[config.mk]
export PLATFORM = ihp-sg13g2
export DESIGN_NAME = an_decoder_barrett_pipe
export DESIGN_NICKNAME = d
export VERILOG_FILES = /design/src/rtl/an_decoder_barrett_pipe.sv
export SDC_FILE = /design/constraint.sdc
export NUM_CORES = 1
export LEC_CHECK = 0
export ABC_AREA = 1
export BUFFER_PORTS_ARGS = -buffer_cell sg13g2_buf_2
export CORE_MARGIN = 25
export CORE_UTILIZATION = 50
export DETAILED_ROUTE_END_ITERATION = 6
export PLACE_DENSITY = 0.72
export SYNTH_ARGS = -nofsm -noshare
export SYNTH_HDL_FRONTEND = slang
export SYNTH_SLANG_ARGS = --single-unit
[constraint.sdc]
create_clock -name clk -period 3 [get_ports clk]
set_input_delay 0.15 -clock clk [delete_from_list [all_inputs] [get_ports clk]]
set_output_delay 0.15 -clock clk [all_outputs]
set_load 0.02 [all_outputs]
[src/rtl/an_decoder_barrett_pipe.sv]
// an_decoder_barrett_pipe: 3-stage AN-code decoder, Barrett divide by A plus single-bit error correction
module an_decoder_barrett_pipe #(
    parameter int A = 29,
    parameter int MSG_W = 10,
    parameter int CW_W = 15,
    parameter int ERR_BITS = 14,
    parameter int CNT_W = 16
) (
    input  logic             clk,
    input  logic             rst,
    input  logic             in_valid,
    output logic             in_ready,
    input  logic [CW_W-1:0]  in_cw,
    output logic             out_valid,
    input  logic             out_ready,
    output logic [MSG_W-1:0] out_msg,
    output logic             out_corr,
    output logic             out_uncorr,
    output logic [4:0]       out_pos,
    output logic             out_neg,
    input  logic             cnt_clr,
    output logic [CNT_W-1:0] cnt_corr,
    output logic [CNT_W-1:0] cnt_uncorr
);
    localparam int K = 2 * CW_W;
    localparam logic [K-1:0] MU = K'((64'd1 << K) / 64'(A));
    localparam logic [CW_W-1:0] AW = CW_W'(A);

    function automatic logic [CW_W-1:0] pres(input int i);
        return CW_W'((64'd1 << i) % 64'(A));
    endfunction

    function automatic logic [CW_W-1:0] nres(input int i);
        return AW - pres(i);
    endfunction

    function automatic logic [CW_W-1:0] fl(input int i);
        return CW_W'((64'd1 << i) / 64'(A));
    endfunction

    function automatic logic [CW_W-1:0] ce(input int i);
        return CW_W'(((64'd1 << i) + 64'(A) - 64'd1) / 64'(A));
    endfunction

    function automatic logic [CW_W-1:0] rv(input int a);
        return a < ERR_BITS ? pres(a) : nres(a - ERR_BITS);
    endfunction

    function automatic bit tbl_ok();
        for (int a = 0; a < 2 * ERR_BITS; a++) begin
            if (rv(a) == '0) return 1'b0;
            for (int b = a + 1; b < 2 * ERR_BITS; b++)
                if (rv(a) == rv(b)) return 1'b0;
        end
        return 1'b1;
    endfunction

    if (A < 3 || A > 255 || A % 2 == 0) begin : g_bad_a
        $error("A must be odd and in 3..255");
    end
    if (((64'd1 << MSG_W) - 64'd1) * 64'(A) >= (64'd1 << CW_W)) begin : g_bad_cw
        $error("CW_W too narrow for MSG_W and A");
    end
    if (!tbl_ok()) begin : g_bad_tbl
        $error("correction residues not nonzero and distinct");
    end

    logic                   adv, v1, v2, hit, nf, corr;
    logic [CW_W-1:0]        cw1, q2, r2, q_est, qf, rf;
    logic [CW_W+K-1:0]      p1;
    logic signed [CW_W:0]   cv;
    logic [4:0]             pf;
    logic [MSG_W-1:0]       mf;

    assign adv = !out_valid || out_ready;
    assign in_ready = adv;
    assign q_est = p1[CW_W+K-1:K];
    // q_est is at most one short, so a single conditional step finishes the division
    assign qf = r2 >= AW ? q2 + 1'b1 : q2;
    assign rf = r2 >= AW ? r2 - AW : r2;

    always_comb begin
        hit = 1'b0;
        cv = '0;
        pf = '0;
        nf = 1'b0;
        for (int i = 0; i < ERR_BITS; i++) begin
            if (rf == pres(i)) begin
                hit = 1'b1;
                cv = $signed({1'b0, qf}) - $signed({1'b0, fl(i)});
                pf = 5'(i);
                nf = 1'b0;
            end
            if (rf == nres(i)) begin
                hit = 1'b1;
                cv = $signed({1'b0, qf}) + $signed({1'b0, ce(i)});
                pf = 5'(i);
                nf = 1'b1;
            end
        end
        corr = hit && !cv[CW_W] && cv[CW_W-1:MSG_W] == '0;
        mf = corr ? cv[MSG_W-1:0] : qf[MSG_W-1:0];
    end

    always_ff @(posedge clk) begin
        if (rst) begin
            v1 <= 1'b0;
            v2 <= 1'b0;
            cw1 <= '0;
            p1 <= '0;
            q2 <= '0;
            r2 <= '0;
            out_valid <= 1'b0;
            out_msg <= '0;
            out_corr <= 1'b0;
            out_uncorr <= 1'b0;
            out_pos <= '0;
            out_neg <= 1'b0;
        end else if (adv) begin
            v1 <= in_valid;
            cw1 <= in_cw;
            p1 <= (CW_W+K)'(in_cw) * (CW_W+K)'(MU);
            v2 <= v1;
            q2 <= q_est;
            r2 <= cw1 - q_est * AW;
            out_valid <= v2;
            out_msg <= mf;
            out_corr <= corr;
            out_uncorr <= rf != '0 && !corr;
            out_pos <= corr ? pf : '0;
            out_neg <= corr && nf;
        end
    end

    always_ff @(posedge clk) begin
        if (rst || cnt_clr) begin
            cnt_corr <= '0;
            cnt_uncorr <= '0;
        end else if (out_valid && out_ready) begin
            if (out_corr && cnt_corr != '1) cnt_corr <= cnt_corr + 1'b1;
            if (out_uncorr && cnt_uncorr != '1) cnt_uncorr <= cnt_uncorr + 1'b1;
        end
    end
endmodule
* After elaboration in Yosys (flattened, before gate mapping)
Index checks and enable logic that the tools add are counted.
** Operators by class
- Add/sub/neg operators :: 24
- Muxes and demuxes :: 113
- Equality and inequality tests :: 30
- Reduce and logical (&&, ||, !) cells :: 16
- Multiply operators :: 2
- Order comparisons :: 1
** Operator list (number)
- 2-to-1 mux 16 bit :: 27
- equality test 15 x 5 -> 1 bit (second input constant) :: 13
- 2-to-1 mux 5 bit :: 26
- equality test 15 x 4 -> 1 bit (second input constant) :: 8
- equality test 15 x 3 -> 1 bit (second input constant) :: 4
- 2-to-1 mux 1 bit :: 56
- multiplier 15 x 24 -> 39 bit (second input constant) :: 1
- adder 16 x 1 -> 16 bit (second input constant) :: 2
- != test 16 bit (second input constant) :: 2
- equality test 15 x 2 -> 1 bit (second input constant) :: 2
- adder 12 x 2 -> 13 bit (second input constant) :: 2
- 2-to-1 mux 12 bit :: 2
- equality test 15 x 1 -> 1 bit (second input constant) :: 1
- greater-or-equal comparator 15 x 5 -> 1 bit (second input constant) :: 1
- multiplier 11 x 5 -> 15 bit (second input constant) :: 1
- 2-to-1 mux 15 bit :: 1
- nonzero test 15 bit :: 1
- subtractor 15 bit :: 1
- subtractor 15 x 5 -> 15 bit (second input constant) :: 1
- adder 12 x 1 -> 13 bit (second input constant) :: 1
- adder 12 x 3 -> 13 bit (second input constant) :: 1
- adder 12 x 4 -> 13 bit (second input constant) :: 1
- adder 12 x 5 -> 13 bit (second input constant) :: 1
- adder 12 x 6 -> 13 bit (second input constant) :: 1
- other kinds (19) :: 29
** Word-level totals
- Flip-flop bits (word level) :: 133
- Input port bits :: 20
- Output and inout port bits :: 52

* Longest topological paths before layout
Gate-level depths: netlist (run 1).
- Word-level depth :: 36
- Gate-level depth with buffers :: 37

* Worst setup path before layout (run 1)
Ideal clock, no wire load.
- Kind :: register to register
- Start :: register r2[3]
- End :: register out_msg[8]
- Cell stages (with the launch flop) :: 32
- Setup slack :: 0.328 ns
- Arrival time :: 2.547 ns
- Path through :: dfrbpq_1 buf_8 inv_8 nor4_2 nor2_2 nand2_2 nand3_1 buf_4 nand3b_1 buf_4 inv_2 nand3_1 nor2_2 nand2_2 nand2_2 nand2_2 buf_8 nor2_2 inv_4 nor2_2 buf_4 nand2_2 inv_1 o21ai_1 nor4_1 nand4_1 nand2b_2 nand2_2 buf_4 o21ai_1 nor2b_2 nor2_2
** Between the ends
- Longest elaborated chain between the ends :: 34
- Elaborated cells on any way between the ends :: 112
** RTL lines
- start: declaration :: line 69 : logic [CW_W-1:0] cw1, q2, r2, q_est, qf, rf;
- start signal: assignment :: line 125 : r2 <= cw1 - q_est * AW;
- branches (longest 33 deep; another with greater-or-equal comparator 15 x 5 -> 1 bit)
- 2-to-1 mux 10 bit * :: line 102 : mf = corr ? cv[MSG_W-1:0] : qf[MSG_W-1:0];
- end signal: assignment :: line 127 : out_msg <= mf;
- end: declaration :: line 16 : output logic [MSG_W-1:0] out_msg,
Mark *: on every way between the ends.
A chain may end at the register's enable or synchronous reset.

* Final worst setup path (run 1)
- Start :: register r2[3]
- End :: register out_pos[1]
** Between the ends
- Longest elaborated chain between the ends :: 34
- Elaborated cells on any way between the ends :: 136
** RTL lines
- branches (longest 33 deep; another with greater-or-equal comparator 15 x 5 -> 1 bit)
- 2-to-1 mux 5 bit * :: line 130 : out_pos <= corr ? pf : '0;
- end signal: assignment :: line 130
- end: declaration :: line 19 : output logic [4:0] out_pos,
Marked as above.

==> qor.csv, run 1 <==
stage;metric;value;unit
critical_path;Worst Path Required;3.18;ns
critical_path;Largest stage delay, worst path;0.22;ns
place;DP HPWL;65160;um
critical_path;r2r startpoint;r2[3];
run;max cap viols;0;
layout;Filler cells;3581;
drt;post-DR vias/cell;6.107;
yosys;sequential area share after synthesis;16.89;%
drt;drc violations;0;
floorplan;Core Area;0.05922;sq mm
sta;Slew Limit Fails;0;
cts;CTS Sinks;104;
layout;fraction of layout cells with a size suffix above 1;11.48;%
yosys;top_reg_cell synth;dfrbpq_1;
place;Placed Area;0.03199;sq mm
critical_path;startpoint types;register;
layout;cell area after layout;0.03380;sq mm
drt;drt pass-1 iters;5;
yosys;largest family of logic cells by synthesized area;simple AND/OR/NAND/NOR gates;
sta;minimum clock period;2.980;ns
yosys;Yosys warning count;1;
drt;Routed WL;76980;um
cts;Root Buffer;buf_8;
sta;Least-Margin Pin Slew;0.4163;ns
floorplan;Ports;72;
global_route;first-pass GRT wire length;116400;um
critical_path;WP data arrival;3.16;ns
cts;hold_buf cts;0;
critical_path;WS Path Type;reg2reg;
yosys;flip-flop and latch count after synthesis;104;
cts;CTS tree;done;
floorplan;Die H;295.6;um
hold_path;Hold Path Sink;v1;
global_route;largest net degree at the start of global routing;17;
cts;Clock Pin Slew Worst Setup and Hold Paths;0.03;ns
power;pwr dens;364.7;mW/mm^2
floorplan;die area;0.08740;sq mm
sta;fin crit share;99.34;%
layout;Layout Utilization;57.07;%
hold_path;Min-Delay Startpoint;in_valid;
outcome;status;complete, but fails checks;
outcome;failing checks;fanout limit;
floorplan;Initial Util;50.94;%
yosys;Avg Inst Size Synth;10.57;sq um
cts;Worst-Skew Late Latency;0.31;ns
critical_path;Setup crit end kind;register;
critical_path;WP buf/inv;8;
sta;max-fanout violation count;1;
power;total power;12.33;mW
yosys;Mapped Area;0.03017;sq mm
cts;# H-tree levels;4;
power;peak supply drop;14230;uV
layout;commonest non-fill, non-tap cell in the layout;nand2_1;
yosys;Simple-Gate Fraction of Synth Area;39.82;%
floorplan;Site Rows;64;
hold_path;worst hold stages;3;
cts;Num CTS Buffers;17;
place;GP Congestion;0.6310;
global_route;initial antenna violation count;0;
critical_path;CP delay by family, top;simple AND/OR/NAND/NOR gates;
sta;Setup TNS;0;ns
place;Port-buffer cells;70;
drt;detailed router's first-iteration violation count;1791;
layout;P&R area growth vs syn;12.03;%
sta;Max transition margin;83.40;%
critical_path;Slowest-stage cell, CP;dfrbpq_2;
global_route;number of global-route vias before repair;18041;
global_route;Total Routing Usage GR;10.98;%
critical_path;CP max FO;8;
sta;Hold Fails Final Rpt;0;
sta;worst hold slack;0.06713;ns
layout;Final #Nets;3271;
yosys;Yosys cell types;40;
drt;via count;19890;
yosys;compound-gate portion of the synthesized area;15.77;%
sta;FMAX;335.5;MHz
yosys;post-synthesis xor/xnor area fraction;15.73;%
critical_path;worst reg2reg endpoint;out_pos[1];
critical_path;r2r worst-path depth;26;
drt;Antenna Nets Post-Route;0;
yosys;proportion of synthesized area in mux cells;0;%
cts;Longest Clk Path Bufs;2;
layout;most frequent cells in the layout;nand2_1 (466), nor2_1 (383), inv_1 (308);
sta;Setup Skew;0.006912;ns
layout;n_diodes;0;
global_route;GR Overflow Total;0;
drt;Routed WL per cell;23.64;um
power;LEAKAGE;1725;nW
yosys;Cells after Synth;2854;
hold_path;Hold Path Class;in2reg;
sta;RSZ-0062 raised after global routing;yes;
critical_path;flop-to-flop setup slack;0.02;ns
floorplan;chip width;295.6;um
floorplan;Tap Count;0;
sta;endpoints failing setup;0;
-- state kept, by name, summed over array words and instances (netlist names) --
register,cells
cnt_corr,16
cnt_uncorr,16
cw1,15
out_corr,1
out_msg,10
out_neg,1
out_pos,4
out_uncorr,1
out_valid,1
p1,11
q2,11
r2,15
v1,1
v2,1
-- cells in the mapped netlist (2+ instances only) --
| library cell | n | area, sq um |
|---|---|---|
| inv_8 | 2 | 36.29 |
| buf_2 | 24 | 217.7 |
| a221oi_1 | 18 | 261.3 |
| buf_16 | 2 | 90.72 |
| a21oi_1 | 234 | 2123 |
| nand4_1 | 36 | 391.9 |
| inv_4 | 10 | 108.9 |
| nor2b_2 | 4 | 50.80 |
| buf_1 | 61 | 442.7 |
| o21ai_1 | 175 | 1588 |
| or2_1 | 4 | 36.29 |
| nor4_1 | 11 | 119.8 |
| xnor2_1 | 248 | 3600 |
| inv_1 | 311 | 1693 |
| nor2_1 | 401 | 2910 |
| nand2b_2 | 2 | 29.03 |
| nand2b_1 | 73 | 662.3 |
| buf_4 | 20 | 290.3 |
| xor2_1 | 79 | 1147 |
| buf_8 | 21 | 495.3 |
| nor3_2 | 3 | 48.99 |
| inv_2 | 23 | 166.9 |
| nor2_2 | 44 | 479.0 |
| nand3b_1 | 8 | 101.6 |
| and2_1 | 18 | 163.3 |
| dfrbpq_1 | 104 | 5095 |
| nor2b_1 | 78 | 707.6 |
| nand3_1 | 161 | 1461 |
| a21o_1 | 18 | 228.6 |
| nand2_1 | 485 | 3520 |
| nor3_1 | 57 | 517.1 |
| a22oi_1 | 22 | 238.7 |
| nand2_2 | 69 | 751.2 |
| a21oi_2 | 22 | 319.3 |
-- layout make-up --
class,count,area [sq um],share of cell area (%)
Tie cell,105,762.0,2.255
Clock buffer,17,749.3,2.217
Inverter,346,2036,6.023
Sequential cell,104,5098,15.08
Timing Repair Buffer,403,3329,9.851
Clock inverter,8,43.55,0.1288
Multi-Input combinational cell,2274,21780,64.44
-- worst max-delay path by stage --
stage,endpoint,slack (ns),cells after the start,start
6_report,out_pos[1],0.02,26,r2[3]
5_1_grt,out_pos[3],-0.15,27,r2[3]
4_1_cts,out_msg[2],0.003,25,r2[3]
3_5_place_dp,out_msg[3],-0.16,23,r2[7]
3_3_place_gp,out_msg[3],-0.09,25,r2[6]
2_1_floorplan,out_msg[8],0.33,31,r2[3]
-- through the flow --
step | std cells | setup slack [ns]
detailed placement | 3156 | -0.1566
global route | 3257 | -0.1494
finish | 3257 | 0.01979
CTS | 3184 | 0.002781
global placement | 3156 | -0.08965
floorplan | 2957 | 0.3283
-- what timing repair did --
item	4_1_cts	5_1_grt
setup buffers	3	73
pin swaps	2	52
endpoints found under the setup margin	13	21
gates resized for setup	4	91
-- power by group --
part           total (mW)  internal, mW  switching [mW]
sequential           2.40          2.25           0.146
combinational        8.68          3.59            5.08
clock                1.25         0.807           0.441
-- cells by family (layout without fill, tap and decap cells) --
logic type	count (synthesis)	after routing
other	2	105
DFF	104	104
and+or+nand+nor	1458	1458
buffers and inverters	474	774
AOI/OAI and AO/OA	489	489
xor gates and xnor gates	327	327
-- routing by layer --
| layer | GRT usage [%] | wire (um) |
|---|---|---|
| Metal4 | 1.741 | 10010 |
| Metal3 | 15.19 | 29000 |
| Metal2 | 28.41 | 37460 |
| Metal5 | 0.1243 | 508 |
-- worst reg2reg max path, stage by stage, from the launching register on --
cell	delay [ns]
dfrbpq_2	0.22
inv_8	0.03
nor4_2	0.17
nor2_2	0.08
nand2_2	0.05
nand3_1	0.13
nand3b_1	0.19
buf_2	0.13
xnor2_1	0.16
buf_1	0.10
buf_2	0.12
nor2_2	0.13
inv_1	0.07
nand2_1	0.06
nand2_1	0.12
a21oi_1	0.14
inv_1	0.05
a21oi_1	0.09
nand4_1	0.10
nor2_1	0.08
nand2b_2	0.10
nand2_2	0.12
nor2_2	0.10
buf_8	0.11
buf_1	0.08
nand2_2	0.05
a21oi_2	0.06
(Power assumes the default switching activity.)
==> run 2, diff against run 1 <==
ABC_AREA = default   (was 1)
==> qor.csv, run 2 <==
stage;metric;value;unit
outcome;status;complete, but fails checks;
outcome;failing checks;fanout limit;
floorplan;Initial Util;50.37;%
yosys;Cells after Synth;3618;
yosys;Yosys warning count;1;
cts;CTS tree;done;
place;DP HPWL;93430;um
cts;Num CTS Buffers;17;
yosys;Avg Inst Size Synth;10.93;sq um
drt;Routed WL per cell;27.36;um
layout;most frequent cells in the layout;buf_1 (609), o21ai_1 (393), nand2_1 (384);
power;total power;10.93;mW
critical_path;r2r worst-path depth;18;
cts;Clock Pin Slew Worst Setup and Hold Paths;0.03;ns
power;peak supply drop;12240;uV
yosys;Yosys cell types;43;
floorplan;Ports;72;
drt;Routed WL;110900;um
critical_path;WS Path Type;reg2reg;
layout;biggest regs;cnt_corr: 16 flops, cnt_uncorr: 16 flops;
hold_path;worst hold stages;3;
yosys;sequential area share after synthesis;12.88;%
hold_path;Hold Path Class;in2reg;
critical_path;WP data arrival;3.00;ns
sta;minimum clock period;2.895;ns
layout;n_diodes;0;
global_route;first-pass GRT wire length;168100;um
drt;via count;27586;
drt;WL Metal2;49500;um
yosys;Mapped Area;0.03956;sq mm
floorplan;Site Rows;74;
cts;Longest Clk Path Bufs;2;
yosys;top-area cell type share of the netlist area;12.88;%
layout;Layout Utilization;54.89;%
critical_path;CP max FO;7;
global_route;initial antenna violation count;0;
sta;fin crit share;96.51;%
floorplan;Tap Count;0;
place;Placed Area;0.04193;sq mm
yosys;ranking of synthesized cells by area;dfrbpq_1 (13%), xnor2_1 (10%), o21ai_1 (9.0%);
yosys;flip-flop and latch count after synthesis;104;
global_route;number of global-route vias before repair;25207;
critical_path;startpoint types;register;
cts;# H-tree levels;4;
floorplan;Die H;331.3;um
sta;endpoints failing setup;0;
hold_path;Min-Delay Startpoint;in_valid;
yosys;Post-synth top cells;o21ai_1 (393), nand2_1 (387), nor2_1 (349);
sta;Max transition margin;84.36;%
drt;drc violations;0;
drt;detailed router's first-iteration violation count;2623;
critical_path;Setup crit end kind;register;
global_route;GR Overflow Total;0;
floorplan;die area;0.1098;sq mm
global_route;largest net degree at the start of global routing;17;
yosys;most frequent cell after synthesis;o21ai_1;
place;Placed Cells;4010;
cts;Worst-Skew Late Latency;0.22;ns
sta;Setup Skew;0.01249;ns
layout;Final #Nets;4067;
layout;P&R area growth vs syn;8.971;%
yosys;leading area contributor after synthesis;dfrbpq_1;
floorplan;Core Area;0.07855;sq mm
sta;Least-Margin Pin Slew;0.3921;ns
layout;cell area after layout;0.04311;sq mm
place;GP Congestion;0.6610;
run;max cap viols;0;
critical_path;Worst Path Required;3.10;ns
layout;Finished Layout Cells;4053;
cts;hold_buf cts;0;
sta;max-fanout violation count;1;
sta;FMAX;345.4;MHz
drt;post-DR vias/cell;6.806;
sta;RSZ-0062 raised after global routing;yes;
drt;Metal3 Routed Length;45410;um
power;LEAKAGE;2375;nW
power;pwr dens;253.5;mW/mm^2
critical_path;Worst Setup SP;r2[13];
layout;Filler cells;4845;
cts;Root Buffer;buf_16;
sta;Hold Fails Final Rpt;0;
place;Port-buffer cells;70;
sta;Slew Limit Fails;0;
critical_path;r2r startpoint;r2[13];
floorplan;chip width;331.3;um
drt;Antenna Nets Post-Route;0;
layout;fraction of layout cells with a size suffix above 1;6.489;%
drt;drt pass-1 iters;7;
drt;Metal4 WL post-DR;15300;um
cts;CTS Sinks;104;
sta;worst hold slack;0.1139;ns
yosys;top_reg_cell synth;dfrbpq_1;
global_route;Total Routing Usage GR;12.59;%
layout;commonest non-fill, non-tap cell in the layout;buf_1;
==> run 2: metrics by stage <==
| stage | TNS (ns) | worst slack, ns |
|---|---|---|
| finish | 0 | 0.1047 |
| global route | -0.07327 | -0.02211 |
| CTS | 0 | 0.0007450 |
| detailed placement | -0.8556 | -0.1089 |
| global placement | -0.3136 | -0.09956 |
| floorplan | 0 | 0.3159 |
==> run 2: repair_timing <==
action | in CTS | in global routing
pin swaps | 0 | 23
resized for setup | 0 | 40
endpoints found under the setup margin | 15 | 19
setup buffers | 1 | 18
==> run 2: critical path: stages (launching register included) <==
cell,delay [ns]
dfrbpq_1,0.20
nor4_2,0.21
and4_1,0.22
buf_8,0.10
buf_4,0.10
mux2_2,0.15
nor2_2,0.08
nor2b_2,0.11
or3_1,0.20
nand2b_1,0.11
o21ai_1,0.17
nand3_1,0.12
or4_1,0.24
nor4_2,0.22
buf_4,0.18
buf_8,0.08
mux2_1,0.16
a22oi_1,0.10
inv_1,0.05
==> run 2: where the power goes <==
part           switching (mW)  total, mW  internal (mW)
clock                   0.439       1.27          0.826
combinational            4.38       7.36           2.98
sequential              0.121       2.30           2.18
==> run 2: area by class of cell <==
class / instances / area [sq um] / share of cell area, %
clock buffer: 17 / 771.1 / 1.789
timing repair buffer: 791 / 6436 / 14.93
inverter: 88 / 499.0 / 1.157
clock inverter: 8 / 43.55 / 0.1010
multi-input combinational: 2940 / 29500 / 68.44
sequential: 104 / 5095 / 11.82
tie: 105 / 762.0 / 1.768
==> run 2: final timing paths <==
| kind | endpoint | slack, ns |
|---|---|---|
| worst min register to register | out_msg[1] | 0.28 |
| worst max register to register | out_msg[3] | 0.10 |
| worst max-delay path | out_msg[3] | 0.10 |
| worst min-delay path | v1 | 0.11 |
==> run 2: kinds of logic after synthesis <==
family	Yosys count	synth area share, %
simple gates	1523	33.25
buf+inv	572	12.81
flops	104	12.88
other cells	2	0.03669
compound gates	1001	25.24
xor+xnor	365	13.39
mux	51	2.390
==> run 2: layer usage <==
metal | GRT usage (%) | share of wire [%] | up-vias
Metal5 | 0.1108 | 0.61 | -
Metal4 | 2.301 | 14 | 93
Metal3 | 18.70 | 41 | 1945
Metal2 | 30.70 | 45 | 12416
Metal1 | - | - | 13132
==> run 3, diff against run 2 <==
--- a/config.mk
+++ b/config.mk
@@ -12,2 +12,3 @@
 export PLACE_DENSITY = 0.72
+export SLEW_MARGIN = 20
 export SYNTH_ARGS = -nofsm -noshare
==> constraint.sdc (replaced) <==
create_clock -name clk -period 3 [get_ports clk]
set_input_delay 0.45 -clock clk [delete_from_list [all_inputs] [get_ports clk]]
set_output_delay 0.45 -clock clk [all_outputs]
set_load 0.02 [all_outputs]
==> qor.csv, run 3 (same netlist as run 2, synthesis figures left out) <==
stage;metric;value;unit
cts;# H-tree levels;4;
critical_path;startpoint types;input port;
cts;CTS Sinks;104;
critical_path;CP Cell Sequence;buf_2, buf_8, buf_8, nor2_1, buf_2, nor3_1, a22oi_1, buf_2, nand3_1, buf_1, nor2_1, a221oi_1, xnor2_1, o21ai_1, xnor2_1, buf_2, nor3_1, and4_1, a221oi_1, a22oi_1, xnor2_1, o21ai_1;
layout;n_diodes;0;
drt;drc violations;0;
critical_path;Setup crit end kind;register;
layout;P&R area growth vs syn;19.08;%
place;Placed Cells;4381;
sta;endpoints failing setup;0;
critical_path;WP data arrival;3.05;ns
sta;Setup Skew;0.008147;ns
sta;Max transition margin;84.71;%
global_route;first-pass GRT wire length;172000;um
floorplan;Initial Util;50.37;%
sta;fin crit share;99.48;%
global_route;largest net degree at the start of global routing;17;
place;Port-buffer cells;70;
drt;detailed router's first-iteration violation count;2903;
critical_path;Worst Path Required;3.06;ns
cts;Root Buffer;buf_16;
drt;via count;29140;
sta;worst hold slack;0.2826;ns
drt;drt pass-1 iters;5;
sta;minimum clock period;2.985;ns
sta;max-fanout violation count;1;
drt;Routed WL;114900;um
layout;Finished Layout Cells;4484;
cts;Num CTS Buffers;17;
place;GP Congestion;0.6678;
power;peak supply drop;8123;uV
layout;Final #Nets;4498;
layout;fraction of layout cells with a size suffix above 1;9.211;%
global_route;initial antenna violation count;0;
floorplan;Ports;72;
global_route;number of global-route vias before repair;26356;
floorplan;chip width;331.3;um
critical_path;Largest stage delay, worst path;0.22;ns
critical_path;WS Path Type;in2reg;
floorplan;Tap Count;0;
cts;CTS tree;done;
global_route;Total Routing Usage GR;12.87;%
drt;Routed WL per cell;25.62;um
layout;Layout Utilization;59.98;%
sta;FMAX;335.1;MHz
outcome;failing checks;fanout limit;
critical_path;CP max FO;7;
layout;area occupied by multi-input gates;0.02967;sq mm
place;DP Worst Slack;-0.2874;ns
hold_path;Hold Path Class;reg2reg;
floorplan;die area;0.1098;sq mm
sta;Setup WS post-layout;0.01549;ns
power;LEAKAGE;2168;nW
place;Placed Area;0.04505;sq mm
sta;Hold Fails Final Rpt;0;
floorplan;Core Area;0.07855;sq mm
sta;Least-Margin Pin Slew;0.3833;ns
cts;Longest Clk Path Bufs;2;
cts;hold_buf cts;0;
layout;cell area after layout;0.04711;sq mm
sta;Setup TNS;0;ns
run;max cap viols;0;
layout;Filler cells;4656;
power;pwr dens;246.6;mW/mm^2
drt;post-DR vias/cell;6.499;
outcome;status;complete, but fails checks;
layout;biggest regs;cnt_corr: 16 flops, cnt_uncorr: 16 flops;
layout;Sequential cell area;0.005095;sq mm
place;DP HPWL;96150;um
layout;most frequent cells in the layout;buf_1 (930), o21ai_1 (393), nand2_1 (380);
sta;RSZ-0062 raised after global routing;yes;
layout;commonest non-fill, non-tap cell in the layout;buf_1;
global_route;GR Overflow Total;0;
critical_path;crit-path most repeated cell;buf_2;
floorplan;Die H;331.3;um
critical_path;Slowest-stage cell, CP;and4_1;
cts;Worst-Skew Late Latency;0.22;ns
drt;Antenna Nets Post-Route;0;
sta;Slew Limit Fails;0;
floorplan;Site Rows;74;
power;total power;11.62;mW
cts;Clock Pin Slew Worst Setup and Hold Paths;0.03;ns
[run 3: worst paths after layout]
check	start	to	slack, ns	cells past startpoint
setup / recovery	in_cw[14]	p1[36]	0.02	22
hold / removal	out_msg[1]	out_msg[1]	0.28	2
setup reg to reg	r2[13]	out_msg[3]	0.09	19
hold reg to reg	out_msg[1]	out_msg[1]	0.28	2
[run 3: final cells by class]
cell class              instances  share of cell area [%]
inverters                      88                   1.067
clock inverters                 8                 0.09243
tie cells                     105                   1.618
repair buffers               1222                   21.78
clock buffers                  17                   1.637
multi-input cells            2940                   62.99
flip-flops and latches        104                   10.81
[run 3: timing repair]
action / in CTS / in global routing
setup buffers: 2 / 77
setup endpoints to repair: 2 / 27
resized for setup: 1 / 120
pin swaps: 1 / 108
[run 3: report_power, final]
part           total (mW)  internal [mW]  switching (mW)
Sequential           2.32           2.18           0.139
Combinational        8.02           3.41            4.61
Clock                1.28          0.826           0.453
Total                11.6           6.42            5.20
[run 3: routing by layer]
layer	GRT usage, %	part of all wire (%)	wire length [um]
Metal5	0.06158	0.54	615
Metal4	1.873	14	16120
Metal2	32.39	46	52290
Metal3	18.72	40	45850
[run 3: worst max-delay path, delay by kind of cell]
kind	cells	cell delay, ns
AOI/OAI and AO/OA	6	0.71
xor gates and xnor gates	3	0.44
buffers and inverters	7	0.77
and+or+nand+nor	6	0.70
